File: src/rtl/score_argmax.sv
// Argmax over a frame of signed Q8.8 class scores; result is held on a valid/ready handshake.
// Define SCORE_ARGMAX_RUNNERUP_EN to add the runner-up score and margin outputs.
module score_argmax #(
   parameter int unsigned DATA_W      = 16,
   parameter int unsigned NUM_CLASSES = 10,
   parameter int unsigned IDX_W       = 4
) (
   input  logic              clk,
   input  logic              reset,
   input  logic              in_valid,
   input  logic [DATA_W-1:0] in_data,
   input  logic              in_last,
   output logic              in_ready,
   output logic              out_valid,
   input  logic              out_ready,
   output logic [IDX_W-1:0]  out_class,
   output logic [DATA_W-1:0] out_score,
   output logic              out_err,
`ifdef SCORE_ARGMAX_RUNNERUP_EN
   output logic [DATA_W-1:0] out_second,
   output logic [DATA_W:0]   out_margin,
`endif
   output logic [7:0]        frame_cnt
);

   localparam logic [DATA_W-1:0] MinScore = {1'b1, {(DATA_W-1){1'b0}}};
   localparam logic [IDX_W-1:0]  LastIdx  = IDX_W'(NUM_CLASSES - 1);

   typedef enum logic [0:0] {StAccum, StHold} state_e;

   state_e              r_state;
   state_e              w_state_nxt;
   logic [IDX_W-1:0]    r_cnt;
   logic [DATA_W-1:0]   r_best;
   logic [IDX_W-1:0]    r_idx;
   logic [IDX_W-1:0]    r_out_class;
   logic [DATA_W-1:0]   r_out_score;
   logic                r_out_err;
   logic [7:0]          r_frame_cnt;

   logic                w_accept;
   logic                w_first;
   logic                w_at_last;
   logic                w_gt_best;
   logic                w_close;
   logic                w_err;
   logic                w_out_hs;
   logic [DATA_W-1:0]   w_best_nxt;
   logic [IDX_W-1:0]    w_idx_nxt;

`ifdef SCORE_ARGMAX_RUNNERUP_EN
   logic [DATA_W-1:0]   r_second;
   logic [DATA_W-1:0]   r_out_second;
   logic [DATA_W:0]     r_out_margin;
   logic [DATA_W-1:0]   w_second_nxt;
   logic [DATA_W:0]     w_margin;
`endif

   // Running best including the current beat; beat 0 always seeds the register.
   always_comb begin
      w_accept   = in_valid & (r_state == StAccum);
      w_first    = (r_cnt == '0);
      w_at_last  = (r_cnt == LastIdx);
      w_gt_best  = $signed(in_data) > $signed(r_best);
      w_close    = w_accept & (in_last | w_at_last);
      w_err      = in_last != w_at_last;
      w_out_hs   = (r_state == StHold) & out_ready;
      w_best_nxt = r_best;
      w_idx_nxt  = r_idx;
      if (w_first || w_gt_best) begin
         w_best_nxt = in_data;
         w_idx_nxt  = r_cnt;
      end
   end

`ifdef SCORE_ARGMAX_RUNNERUP_EN
   always_comb begin
      w_second_nxt = r_second;
      if (w_first) begin
         w_second_nxt = MinScore;
      end else if (w_gt_best) begin
         w_second_nxt = r_best;
      end else if ($signed(in_data) > $signed(r_second)) begin
         w_second_nxt = in_data;
      end
      // Sign-extend one bit so the difference of two signed scores never wraps.
      w_margin = {w_best_nxt[DATA_W-1], w_best_nxt} - {w_second_nxt[DATA_W-1], w_second_nxt};
   end
`endif

   always_comb begin
      w_state_nxt = r_state;
      in_ready    = 1'b0;
      out_valid   = 1'b0;
      unique case (r_state)
         StAccum: begin
            in_ready = 1'b1;
            if (w_close) begin
               w_state_nxt = StHold;
            end
         end
         StHold: begin
            out_valid = 1'b1;
            if (out_ready) begin
               w_state_nxt = StAccum;
            end
         end
         default: w_state_nxt = StAccum;
      endcase
   end

   always_ff @(posedge clk) begin
      if (reset) begin
         r_state     <= StAccum;
         r_cnt       <= '0;
         r_best      <= MinScore;
         r_idx       <= '0;
         r_out_class <= '0;
         r_out_score <= '0;
         r_out_err   <= 1'b0;
         r_frame_cnt <= 8'd0;
`ifdef SCORE_ARGMAX_RUNNERUP_EN
         r_second     <= MinScore;
         r_out_second <= MinScore;
         r_out_margin <= '0;
`endif
      end else begin
         r_state <= w_state_nxt;
         if (w_accept) begin
            r_best <= w_best_nxt;
            r_idx  <= w_idx_nxt;
            r_cnt  <= r_cnt + IDX_W'(1);
`ifdef SCORE_ARGMAX_RUNNERUP_EN
            r_second <= w_second_nxt;
`endif
         end
         if (w_close) begin
            r_out_class <= w_idx_nxt;
            r_out_score <= w_best_nxt;
            r_out_err   <= w_err;
`ifdef SCORE_ARGMAX_RUNNERUP_EN
            r_out_second <= w_second_nxt;
            r_out_margin <= w_margin;
`endif
         end
         if (w_out_hs) begin
            r_cnt       <= '0;
            r_frame_cnt <= r_frame_cnt + 8'd1;
         end
      end
   end

   assign out_class = r_out_class;
   assign out_score = r_out_score;
   assign out_err   = r_out_err;
   assign frame_cnt = r_frame_cnt;
`ifdef SCORE_ARGMAX_RUNNERUP_EN
   assign out_second = r_out_second;
   assign out_margin = r_out_margin;
`endif

endmodule
File: config.mk
export PLATFORM = asap7
export DESIGN_NAME = score_argmax
export DESIGN_NICKNAME = d
export VERILOG_FILES = /design/src/rtl/score_argmax.sv
export SDC_FILE = /design/constraint.sdc
export NUM_CORES = 1
export LEC_CHECK = 0
export BUFFER_PORTS_ARGS = -buffer_cell BUFx4_ASAP7_75t_R
export CORE_UTILIZATION = 45
export CORNER = WC
export DETAILED_ROUTE_END_ITERATION = 7
export GPL_ROUTABILITY_DRIVEN = 0
export GPL_TIMING_DRIVEN = 1
export HOLD_SLACK_MARGIN = 15.0
export PLACE_DENSITY = 0.66
export SLEW_MARGIN = 20
export SYNTH_ARGS = -nofsm -noshare
export SYNTH_HDL_FRONTEND = slang
export SYNTH_SLANG_ARGS = --single-unit
File: constraint.sdc
# times in ps, capacitances in fF
create_clock -name clk -period 592 [get_ports clk]
set_input_delay 29.6 -clock clk [delete_from_list [all_inputs] [get_ports clk]]
set_output_delay 29.6 -clock clk [all_outputs]
set_load 1 [all_outputs]
After elaboration in Yosys (flattened, before gate mapping). Cells that the tools add are included.

Add/subtract/negate cells: 2. $mul: 0. Div/mod/pow operators: 0. Order comparisons: 1. Equality and inequality tests: 2. Shifts and indexed selects: 0. Muxes and demuxes: 7. Bitwise gates (word level): 5. Reductions and logical operators: 3.

Operator list (number): greater-than comparator 16 bit (1); 2-to-1 mux 16 bit (1); adder 8 x 1 -> 8 bit, second input constant (1); adder 4 x 1 -> 4 bit, second input constant (1); == test 4 bit, second input constant (1); zero test 4 bit (1); 2-to-1 mux 1 bit (4); 2-to-1 mux 4 bit (1); bitwise AND 1 bit (3); case mux 1 bit (2 select lines) (1); OR reduction 2 bit (1); logical OR 1 bit (1); != test 1 bit (1); NOT 1 bit (1); bitwise OR 1 bit (1).

Bits in registers: 54. Latch bits: 0. Bits in writable memories: 0. Memory bits (read-only): 0. Bits of input ports: 21. Output and inout bits: 31. Word-level logic and storage cells: 28. Memories: 0.

Longest topological paths before layout. Gate-level depths: netlist of run 1.

Depth in word-level cells: 5. Mapped depth: 9. Mapped depth without buffers: 7.

Least setup slack after synthesis of run 1. No wires, ideal clock.

Kind: flip-flop to flip-flop. Start: reg r_best[14]. End: reg r_idx[0]. Library setup time: 29.7 ps. Data arrival time: 502.6 ps. Path slack: 59.7 ps. Stages on the path, launching flop included: 10. Path buffers: 2. Path through: DFFHQNx1 > XOR2x1 > AND5x2 > AND5x2 > AO32x2 > AOI221x1 > BUFx6f > BUFx12f > OR3x1 > NAND2x2.

Word-level cells in the longest chain between the ends: 3.

RTL lines: from (decl) (line 34) `logic [DATA_W-1:0] r_best;`; from (signal assigned) (line 116) `r_best <= MinScore;`; from (signal assigned) (line 130) `r_best <= w_best_nxt;`; greater-than comparator 16 bit (line 64) `w_gt_best = $signed(in_data) > $signed(r_best);`; logical OR 1 bit (line 70) `if (w_first || w_gt_best) begin`; 2-to-1 mux 4 bit (line 70); to (signal assigned) (line 131) `r_idx <= w_idx_nxt;`; to (decl) (line 35) `logic [IDX_W-1:0] r_idx;`.

No other way between the ends. A chain may end at the register's enable or synchronous reset.

Worst setup path after layout of run 1.
Start: reg r_best[13]. End: reg r_idx[0].

Same word-level chain as after synthesis.

==> impl_metrics.env, run 1 <==
export IMPL_cts_sinks=54
export IMPL_max_cap_violations=0
export IMPL_netSwitchingFraction_pct=27.16
export IMPL_crit_reg2reg_capture="r_idx[0]"
export IMPL_reg2reg_depth=8
export IMPL_setup_worst_path_start_class="register"
export IMPL_row_count=36
export IMPL_r2r_start="r_best[13]"
export IMPL_yosysSeqAreaShare_pct=35.08
export IMPL_fin_skew_ps=9.650
export IMPL_postCtsResizedCells=0
export IMPL_die_width_um=11.99
export IMPL_portBuffers=51
export IMPL_diodes=0
export IMPL_cp_arrival_ps=614
export IMPL_htreeDepth=2
export IMPL_mappedNetlistNets=383
export IMPL_power_share_combinational_pct=25.1
export IMPL_max_slew_margin_pct=34.43
export IMPL_cp_slowest_stage_delay_ps=121
export IMPL_power_share_sequential_pct=52.0
export IMPL_ctsRootBufferMaster="BUFx2_ASAP7_75t_R"
export IMPL_crit_path_cell_trace="XOR2x1, AND5x2, AND5x2, AO32x2, AOI221x1, BUFx5, OR3x1, NAND2x2"
export IMPL_criticalPathCategory="reg -> reg"
export IMPL_post_synth_fa_ha_maj_area_fraction_pct=0.8769
export IMPL_fin_worst_hold_slack_ps=21.52
export IMPL_synth_top_cell_by_area="DFFHQNx1_ASAP7_75t_R"
export IMPL_ys_ff_latch=54
export IMPL_dr_first_iter_drc_count=32
export IMPL_totalNegativeSetupSlack_ps=0
export IMPL_floorplan_core_area_um2=96.58
export IMPL_vdd_drop_max_v=0.001269
export IMPL_vias=3044
export IMPL_maximum_number_of_pins_on_one_net_before_global_route_repair=41
export IMPL_ff2ff_setup_slack_ps=43
export IMPL_cts_path_max_buffers=2
export IMPL_endpoint="r_idx[0]"
export IMPL_yosys_area_share_simple_pct=27.09
export IMPL_post_synth_instance_area_um2=44.89
export IMPL_library_cell_with_the_highest_instance_count_after_synthesis="DFFHQNx1_ASAP7_75t_R"
export IMPL_globalRouteOverflowTotal=0
export IMPL_layout_worst_path_cycle_share_pct=92.67
export IMPL_storage_element_area_um2=15.75
export IMPL_vias_per_cell=6.238
export IMPL_drcViolationCount=0
export IMPL_timing_critical_path_from="r_best[13]"
export IMPL_syn_area_per_cell_um2=0.1240
export IMPL_timing_critical_path_to_type="register"
export IMPL_stdcell_count=488
export IMPL_sw_power_uw=50.06
export IMPL_p_clk_share_pct=22.9
export IMPL_fmax_mhz=1823
export IMPL_postRouteWirelength_um=788
export IMPL_antenna_violating_nets_post_route=0
export IMPL_cp_top_family="simple AND/OR/NAND/NOR gates"
export IMPL_synthTopCellsByArea="DFFHQNx1_ASAP7_75t_R (35%), OA21x2_ASAP7_75t_R (8.6%), OR3x1_ASAP7_75t_R (6.0%), NAND2x1_ASAP7_75t_R (5.5%), OA211x2_ASAP7_75t_R (5.2%)"
export IMPL_min_path_type="in -> reg"
export IMPL_cts_buffers_inserted=5
export IMPL_routedWlPerCell_um=1.615
export IMPL_final_layout_size_suffix_gt1_share_pct=48.80
export IMPL_post_synth_xor_area_fraction_pct=5.099
export IMPL_worst_path_stages=8
export IMPL_dp_cells=455
export IMPL_synth_unique_cells=36
export IMPL_report_final_slew_viol_count=0
export IMPL_syn_inst=362
export IMPL_run_status="completed"
export IMPL_cts_tree="built"
export IMPL_worstSkewPairLatency_ps=87
export IMPL_detailedRoute_firstPassIterationCount=3
export IMPL_power_leakage_nw=683.5
export IMPL_global_route_wire_length_before_repair_mm=1.301
export IMPL_power_internal_uw=133.6
export IMPL_starting_density_of_the_core_pct=46.48
export IMPL_synth_compound_area_share_pct=20.66
export IMPL_area_growth_pct=16.24
export IMPL_timing_critical_path_buf_inv=1
export IMPL_yosys_most_used_dff="DFFHQNx1_ASAP7_75t_R"
export IMPL_ios=52
export IMPL_rsz0062_at_grt="false"
export IMPL_footprint_of_the_multi_input_gates_um2=24.12
export IMPL_die_height_um=11.99
export IMPL_setup_viol=0
export IMPL_synth_top_area_share_pct=35.08
export IMPL_crit_path_frequent_cell="AND5x2_ASAP7_75t_R"
export IMPL_filler_cell_count=536
export IMPL_final_net_count=436
export IMPL_cp_slowest_cell="DFFHQNx1_ASAP7_75t_R"
export IMPL_hpwl_after_detailed_placement_um=547.1
export IMPL_globalRouteTotalUtil_pct=6.657
export IMPL_required_ps=658
export IMPL_period_minus_slack_ps=548.6
export IMPL_yosys_top_cells_count="DFFHQNx1_ASAP7_75t_R (54), INVx1_ASAP7_75t_R (41), OA21x2_ASAP7_75t_R (38), OR3x1_ASAP7_75t_R (31), NAND2x1_ASAP7_75t_R (28)"
export IMPL_grt_pass1_vias=2899
export IMPL_main_combinational_cell_family_by_area_after_synthesis="simple AND/OR/NAND/NOR gates"
export IMPL_worst_setup_hold_path_clk_slew_ps=73
export IMPL_worst_slew_pin_slew_ps=209.8
export IMPL_design_die_area_um2=143.7
export IMPL_synth_async_sr_flop_share_pct=0
export IMPL_ys_warnings_count=1
export IMPL_timing_final_hold_violations=0
export IMPL_cp_max_fo=29
export IMPL_total_power_divided_by_cell_area_nw_per_um2=3532
worst min-delay path: stages:
cell and delay [ps]:
BUFx4_ASAP7_75t_R 30, AND2x2_ASAP7_75t_R 28, OR3x1_ASAP7_75t_R 22
state kept, by name, summed over array words and instances, names as in the netlist:
signal,flops
frame_cnt,8
out_class,4
out_err,1
out_score,16
r_best,16
r_cnt,4
r_idx,4
r_state,1
how the worst min path moves through the flow:
stage / from / endpoint / slack, ps / cells after the start
floorplan: reset / frame_cnt[7] / 21 / 1
global placement: reset / frame_cnt[7] / 66 / 2
detailed placement: reset / frame_cnt[7] / 66 / 2
CTS: in_data[15] / r_best[15] / 19 / 3
global route: in_data[15] / r_best[15] / 16 / 3
finish: in_data[15] / r_best[15] / 22 / 3
repair_timing:
| item | CTS | global route |
|---|---|---|
| hold buffers | 25 | 0 |
| hold endpoints to repair | 24 | 0 |
| setup buffers | 0 | 0 |
final cells by class:
type	instances	area share, %
tap	72	4.023
clock buffer	8	1.453
timing repair buffer	83	14.67
sequential	54	30.18
inverter	41	3.465
multi-input combinational	230	46.21
metal layers:
layer  vias up  wire length [µm]  track usage [%]
M7           -                 0                0
M6           0                 0                0
M5           0                24            1.852
M4          27                49            2.064
M3         121               369            12.99
M2        1599               345            15.52
M1        1297                 -                -
stage by stage:
| step | utilization, % | area (µm²) | total power, mW | setup slack [ps] |
|---|---|---|---|---|
| floorplan | - | 44.89 | 0.1354 | 59.66 |
| global placement | 51.36 | 49.60 | 0.1434 | 58.92 |
| detailed placement | 51.36 | 49.60 | 0.1436 | 53.65 |
| CTS | 54.03 | 52.18 | 0.1852 | 40.53 |
| global route | 54.03 | 52.18 | 0.1900 | 23.30 |
| finish | 54.03 | 52.18 | 0.1843 | 43.42 |
cells by family after synthesis:
| logic type | Yosys count |
|---|---|
| AND/OR/NAND/NOR | 132 |
| buffers and inverters | 78 |
| adder cells (fa/ha/maj) | 3 |
| XOR/XNOR | 14 |
| flip-flops | 54 |
| AO/OA/AOI/OAI | 81 |
cell usage in the layout, fill, tap and decap left out, types with 17 or more instances in the layout:
cell,n
DFFHQNx1_ASAP7_75t_R,54
BUFx4_ASAP7_75t_R,51
INVx1_ASAP7_75t_R,40
OA21x2_ASAP7_75t_R,38
BUFx2_ASAP7_75t_R,36
OR3x1_ASAP7_75t_R,31
NAND2x1_ASAP7_75t_R,28
AND2x2_ASAP7_75t_R,24
OA211x2_ASAP7_75t_R,20
NOR2x1_ASAP7_75t_R,17
power by group through the flow:
stage,Sequential [mW],Clock [mW],Combinational (mW)
floorplan,0.0990,0,0.0364
global placement,0.0993,0,0.0441
detailed placement,0.0993,0,0.0442
CTS,0.0959,0.0427,0.0466
global route,0.0964,0.0449,0.0487
finish,0.0959,0.0421,0.0462
No activity file was read; power rests on OpenSTA's default activity.
==> inputs of run 2 (changes only) <==
--- a/config.mk
+++ b/config.mk
@@ -12,7 +12,7 @@
 export GPL_ROUTABILITY_DRIVEN = 0
 export GPL_TIMING_DRIVEN = 1
 export HOLD_SLACK_MARGIN = 15.0
-export PLACE_DENSITY = 0.66
+export PLACE_DENSITY = 0.68
 export SLEW_MARGIN = 20
 export SYNTH_ARGS = -nofsm -noshare
 export SYNTH_HDL_FRONTEND = slang
==> constraint.sdc (replaced) <==
# times in ps, capacitances in fF
create_clock -name clk -period 470 [get_ports clk]
set_input_delay 23.5 -clock clk [delete_from_list [all_inputs] [get_ports clk]]
set_output_delay 23.5 -clock clk [all_outputs]
set_load 1 [all_outputs]
==> impl_metrics.env, run 2 (synthesized netlist as in run 1, its figures left out) <==
export IMPL_worst_slew_pin_slew_ps=87.34
export IMPL_cp_top_family="simple AND/OR/NAND/NOR gates"
export IMPL_cts_path_max_buffers=2
export IMPL_ios=52
export IMPL_fin_skew_ps=12.43
export IMPL_required_ps=547
export IMPL_cp_slowest_stage_delay_ps=107
export IMPL_die_height_um=11.99
export IMPL_routedWlPerCell_um=1.644
export IMPL_layout_worst_path_cycle_share_pct=105.8
export IMPL_total_power_divided_by_cell_area_nw_per_um2=4196
export IMPL_fmax_mhz=2011
export IMPL_hpwl_after_detailed_placement_um=603.3
export IMPL_report_final_slew_viol_count=0
export IMPL_cts_tree="built"
export IMPL_maximum_number_of_pins_on_one_net_before_global_route_repair=35
export IMPL_globalRouteOverflowTotal=0
export IMPL_criticalPathCategory="reg -> reg"
export IMPL_ctsRootBufferMaster="BUFx2_ASAP7_75t_R"
export IMPL_r2r_start="r_best[11]"
export IMPL_area_growth_pct=24.07
export IMPL_worst_path_stages=9
export IMPL_final_net_count=471
export IMPL_fin_worst_hold_slack_ps=27.54
export IMPL_dr_first_iter_drc_count=102
export IMPL_setup_worst_path_start_class="register"
export IMPL_timing_final_hold_violations=0
export IMPL_p_total_uw=233.7
export IMPL_endpoint="r_idx[2]"
export IMPL_cts_buffers_inserted=5
export IMPL_vdd_drop_max_v=0.001674
export IMPL_route_m4_wl_um=67
export IMPL_crit_reg2reg_capture="r_idx[2]"
export IMPL_final_layout_size_suffix_gt1_share_pct=53.11
export IMPL_vias=3258
export IMPL_max_slew_margin_pct=72.71
export IMPL_m3WireLength_um=399
export IMPL_place_ws_ps=-35.68
export IMPL_grt_pass1_vias=3182
export IMPL_max_cap_violations=0
export IMPL_antenna_violating_nets_post_route=0
export IMPL_floorplan_core_area_um2=96.58
export IMPL_placed_area_um2=52.34
export IMPL_stdcell_area_um2=55.70
export IMPL_cp_arrival_ps=574
export IMPL_globalRouteTotalUtil_pct=7.416
export IMPL_postRouteWirelength_um=858
export IMPL_crit_path_cell_trace="XOR2x1, AND5x2, AND5x2, AO32x2, AOI221x1, BUFx6f, BUFx12f, NAND2x2, OA211x2"
export IMPL_portBuffers=51
export IMPL_row_count=36
export IMPL_layout_common_cells="BUFx2_ASAP7_75t_R (56), DFFHQNx1_ASAP7_75t_R (54), BUFx4_ASAP7_75t_R (51)"
export IMPL_diodes=0
export IMPL_totalNegativeSetupSlack_ps=-806.9
export IMPL_worstSkewPairLatency_ps=91
export IMPL_vias_per_cell=6.241
export IMPL_storage_element_area_um2=15.75
export IMPL_starting_density_of_the_core_pct=46.48
export IMPL_die_width_um=11.99
export IMPL_hold_path_cell_count=5
export IMPL_power_leakage_nw=766.3
export IMPL_timing_critical_path_from="r_best[11]"
export IMPL_drt_m2_wl_um=365
export IMPL_global_route_wire_length_before_repair_mm=1.432
export IMPL_filler_cell_count=532
export IMPL_detailedRoute_firstPassIterationCount=2
export IMPL_stdcell_count=522
export IMPL_dp_cells=487
export IMPL_setup_viol=40
export IMPL_htreeDepth=2
export IMPL_footprint_of_the_multi_input_gates_um2=24.23
export IMPL_setup_slack_ps=-27.31
export IMPL_timing_critical_path_buf_inv=2
export IMPL_rsz0062_at_grt="true"
export IMPL_cp_max_fo=7
export IMPL_reg2reg_depth=9
export IMPL_min_path_type="in -> reg"
export IMPL_design_die_area_um2=143.7
export IMPL_period_minus_slack_ps=497.3
export IMPL_final_core_density_pct=57.67
export IMPL_timing_critical_path_to_type="register"
export IMPL_crit_path_frequent_cell="AND5x2_ASAP7_75t_R"
export IMPL_ff2ff_setup_slack_ps=-27
export IMPL_run_status="complete, but fails checks"
export IMPL_cts_sinks=54
export IMPL_cp_slowest_cell="DFFHQNx1_ASAP7_75t_R"
export IMPL_mostFrequentLayoutCell="BUFx2_ASAP7_75t_R"
export IMPL_drcViolationCount=0
export IMPL_failed_checks="negative setup slack"
export IMPL_worst_setup_hold_path_clk_slew_ps=76
==> run 2: cell count changes in the layout (fill, tap and decap cells not counted), sizes merged <==
cell	before	now
INV	41	42
BUF	91	124
==> run 2: area by class of cell <==
class	count	area share (%)
clock buffer	6	0.8639
clock inverter	1	0.1309
inverter	41	3.246
multi-input combinational	230	43.51
sequential	54	28.27
tap	72	3.770
timing repair buffer	118	20.21
==> run 2: per-layer routing <==
layer	global-route usage (%)	vias to the layer above	share of wire, %
M5	2.160	0	3.0
M2	17.07	1707	43
M4	2.199	29	7.8
M6	0	0	0
M1	-	1366	-
M7	0	-	0
M3	14.68	156	47
==> run 2: worst min-delay path by stage <==
| stage | end | from |
|---|---|---|
| floorplan | frame_cnt[7] | reset |
| global placement | frame_cnt[7] | reset |
| detailed placement | frame_cnt[7] | reset |
| CTS | r_state | out_ready |
| global route | r_best[12] | in_data[12] |
| finish | r_state | out_ready |
==> run 2: where the power goes <==
part,leakage (nW),internal (mW),switching [mW]
clock network,7.66,0.0124,0.0327
registers,146,0.115,0.00347
logic,613,0.0396,0.0295
==> run 2: worst register-to-register path, stage by stage, from the launching register on <==
cell                  delay [ps]
DFFHQNx1_ASAP7_75t_R         107
XOR2x1_ASAP7_75t_R            41
AND5x2_ASAP7_75t_R            64
AND5x2_ASAP7_75t_R            53
AO32x2_ASAP7_75t_R            53
AOI221x1_ASAP7_75t_R          35
BUFx6f_ASAP7_75t_R            44
BUFx12f_ASAP7_75t_R           32
NAND2x2_ASAP7_75t_R           17
OA211x2_ASAP7_75t_R           38
==> run 2: repair_timing <==
action / CTS / global route
pin swaps: 9 / 17
gates resized for setup: 8 / 11
setup endpoints to repair: 39 / 40
setup buffers: 5 / 0
cloned: 3 / 1
hold buffers: 20 / 0
endpoints found under the hold margin: 31 / 0
==> inputs of run 3 (changes only) <==
--- a/config.mk
+++ b/config.mk
@@ -8,12 +8,13 @@
 export BUFFER_PORTS_ARGS = -buffer_cell BUFx4_ASAP7_75t_R
 export CORE_UTILIZATION = 45
 export CORNER = WC
+export CTS_CLUSTER_SIZE = 25
 export DETAILED_ROUTE_END_ITERATION = 7
 export GPL_ROUTABILITY_DRIVEN = 0
 export GPL_TIMING_DRIVEN = 1
 export HOLD_SLACK_MARGIN = 15.0
 export PLACE_DENSITY = 0.68
-export SLEW_MARGIN = 20
+export REMOVE_ABC_BUFFERS = 1
 export SYNTH_ARGS = -nofsm -noshare
 export SYNTH_HDL_FRONTEND = slang
 export SYNTH_SLANG_ARGS = --single-unit
==> impl_metrics.env, run 3 (synthesized netlist as in run 1, its figures left out) <==
export IMPL_dr_first_iter_drc_count=60
export IMPL_fmax_mhz=1999
export IMPL_starting_density_of_the_core_pct=46.48
export IMPL_globalRouteTotalUtil_pct=7.164
export IMPL_ctsRootBufferMaster="BUFx2_ASAP7_75t_R"
export IMPL_vias_per_cell=6.279
export IMPL_setup_viol=39
export IMPL_filler_cell_count=528
export IMPL_fin_worst_hold_slack_ps=24.94
export IMPL_maximum_number_of_pins_on_one_net_before_global_route_repair=26
export IMPL_drcViolationCount=0
export IMPL_setup_slack_ps=-30.15
export IMPL_stdcell_area_um2=55.87
export IMPL_die_height_um=11.99
export IMPL_grt_busiest_layer="M2"
export IMPL_total_power_divided_by_cell_area_nw_per_um2=4327
export IMPL_timing_critical_path_from="r_best[14]"
export IMPL_criticalPathCategory="reg -> reg"
export IMPL_global_route_wire_length_before_repair_mm=1.391
export IMPL_reg2reg_depth=9
export IMPL_ff2ff_setup_slack_ps=-30
export IMPL_run_status="complete, but fails checks"
export IMPL_design_die_area_um2=143.7
export IMPL_power_leakage_nw=768.0
export IMPL_cts_buffers_inserted=5
export IMPL_hold_path_cell_count=5
export IMPL_globalRouteOverflowTotal=0
export IMPL_place_ws_ps=-31.40
export IMPL_ios=52
export IMPL_final_layout_size_suffix_gt1_share_pct=53.19
export IMPL_placed_area_um2=52.44
export IMPL_report_final_slew_viol_count=0
export IMPL_period_minus_slack_ps=500.1
export IMPL_timing_final_hold_violations=0
export IMPL_max_cap_violations=0
export IMPL_postRouteWirelength_um=842
export IMPL_failed_checks="negative setup slack"
export IMPL_p_total_uw=241.8
export IMPL_stdcell_count=527
export IMPL_layout_worst_path_cycle_share_pct=106.4
export IMPL_cp_max_fo=6
export IMPL_cts_sinks=54
export IMPL_cts_path_max_buffers=2
export IMPL_max_slew_margin_pct=57.11
export IMPL_cts_tree="built"
export IMPL_rsz0062_at_grt="true"
export IMPL_antenna_violating_nets_post_route=0
export IMPL_cp_arrival_ps=568
export IMPL_worst_hold_path_endpoint="r_state"
export IMPL_layout_common_cells="BUFx2_ASAP7_75t_R (61), DFFHQNx1_ASAP7_75t_R (54), BUFx4_ASAP7_75t_R (51)"
export IMPL_r2r_start="r_best[14]"
export IMPL_htreeDepth=2
export IMPL_area_growth_pct=24.46
export IMPL_detailedRoute_firstPassIterationCount=2
export IMPL_crit_reg2reg_capture="r_idx[0]"
export IMPL_worst_setup_hold_path_clk_slew_ps=76
export IMPL_mostFrequentLayoutCell="BUFx2_ASAP7_75t_R"
export IMPL_hpwl_after_detailed_placement_um=599.9
export IMPL_portBuffers=51
export IMPL_row_count=36
export IMPL_worstSkewPairLatency_ps=89
export IMPL_m3_track_usage_gr_pct=14.72
export IMPL_timing_critical_path_to_type="register"
export IMPL_required_ps=538
export IMPL_routedWlPerCell_um=1.598
export IMPL_diodes=0
export IMPL_worst_slew_pin_slew_ps=137.3
export IMPL_floorplan_core_area_um2=96.58
export IMPL_vias=3309
export IMPL_die_width_um=11.99
export IMPL_final_net_count=475
export IMPL_worstHoldStart="out_ready"
export IMPL_min_path_type="in -> reg"
export IMPL_grt_pass1_vias=3178
export IMPL_setup_worst_path_start_class="register"
export IMPL_fin_skew_ps=9.420
export IMPL_grt_util_m4_pct=1.738
export IMPL_groute_layer_m2_usage_pct=15.77
export IMPL_dp_cells=488
export IMPL_vdd_drop_max_v=0.001932
==> run 3: changes by cell type in the layout (fill, tap and decap cells not counted), sizes merged <==
cell,delta
BUF,+6
INV,-1
==> run 3: cell type report <==
cell class / count / area [µm²] / share of cell area (%)
well taps: 72 / 2.100 / 3.758
clock buffers: 8 / 0.7582 / 1.357
flip-flops and latches: 54 / 15.75 / 28.18
inverters: 41 / 1.808 / 3.236
repair buffers: 122 / 11.34 / 20.30
multi-input cells: 230 / 24.12 / 43.16
==> run 3: worst max path at each step <==
stage	endpoint	slack, ps	cells after the start
2_1_floorplan	r_best[15]	-269	7
4_1_cts	r_idx[3]	-31	9
5_1_grt	r_idx[3]	-45	9
3_3_place_gp	r_best[10]	-22	8
6_report	r_idx[0]	-30	9
3_5_place_dp	r_best[6]	-31	8
==> run 3: what timing repair did <==
item / in CTS / in global routing
hold buffers: 22 / 0
cloned: 3 / 0
pin swaps: 34 / 9
endpoints found under the setup margin: 39 / 40
setup buffers: 4 / 2
gates resized for setup: 5 / 2
hold endpoints to repair: 26 / 0
==> run 3: stage by stage <==
| stage | setup TNS, ps | util [%] |
|---|---|---|
| 2_1_floorplan | -5674 | - |
| 3_3_place_gp | -429.4 | 54.30 |
| 3_5_place_dp | -744.7 | 54.30 |
| 4_1_cts | -903.4 | 57.53 |
| 5_1_grt | -1403 | 57.85 |
| 6_report | -828.1 | 57.85 |
==> run 3: routing by layer <==
metal,up-vias,wire length [µm]
M1,1374,-
M5,0,36
M2,1762,346
M4,36,52
M7,-,0
M3,137,406
M6,0,0
==> run 3: report_power, final <==
group	total, mW	internal [mW]	switching, mW
Combinational	0.0692	0.0395	0.0291
Sequential	0.119	0.115	0.00339
Clock	0.0538	0.0202	0.0335
Total	0.242	0.175	0.0660
==> run 3: critical path, cell delays in order, from the launching register on <==
cell and delay [ps]:
DFFHQNx1_ASAP7_75t_R 103, XOR2x1_ASAP7_75t_R 39, AND5x2_ASAP7_75t_R 64, AND5x2_ASAP7_75t_R 53, AO32x2_ASAP7_75t_R 52, AOI221x1_ASAP7_75t_R 29
BUFx6f_ASAP7_75t_R 42, BUFx3_ASAP7_75t_R 28, OR3x1_ASAP7_75t_R 50, NAND2x2_ASAP7_75t_R 18
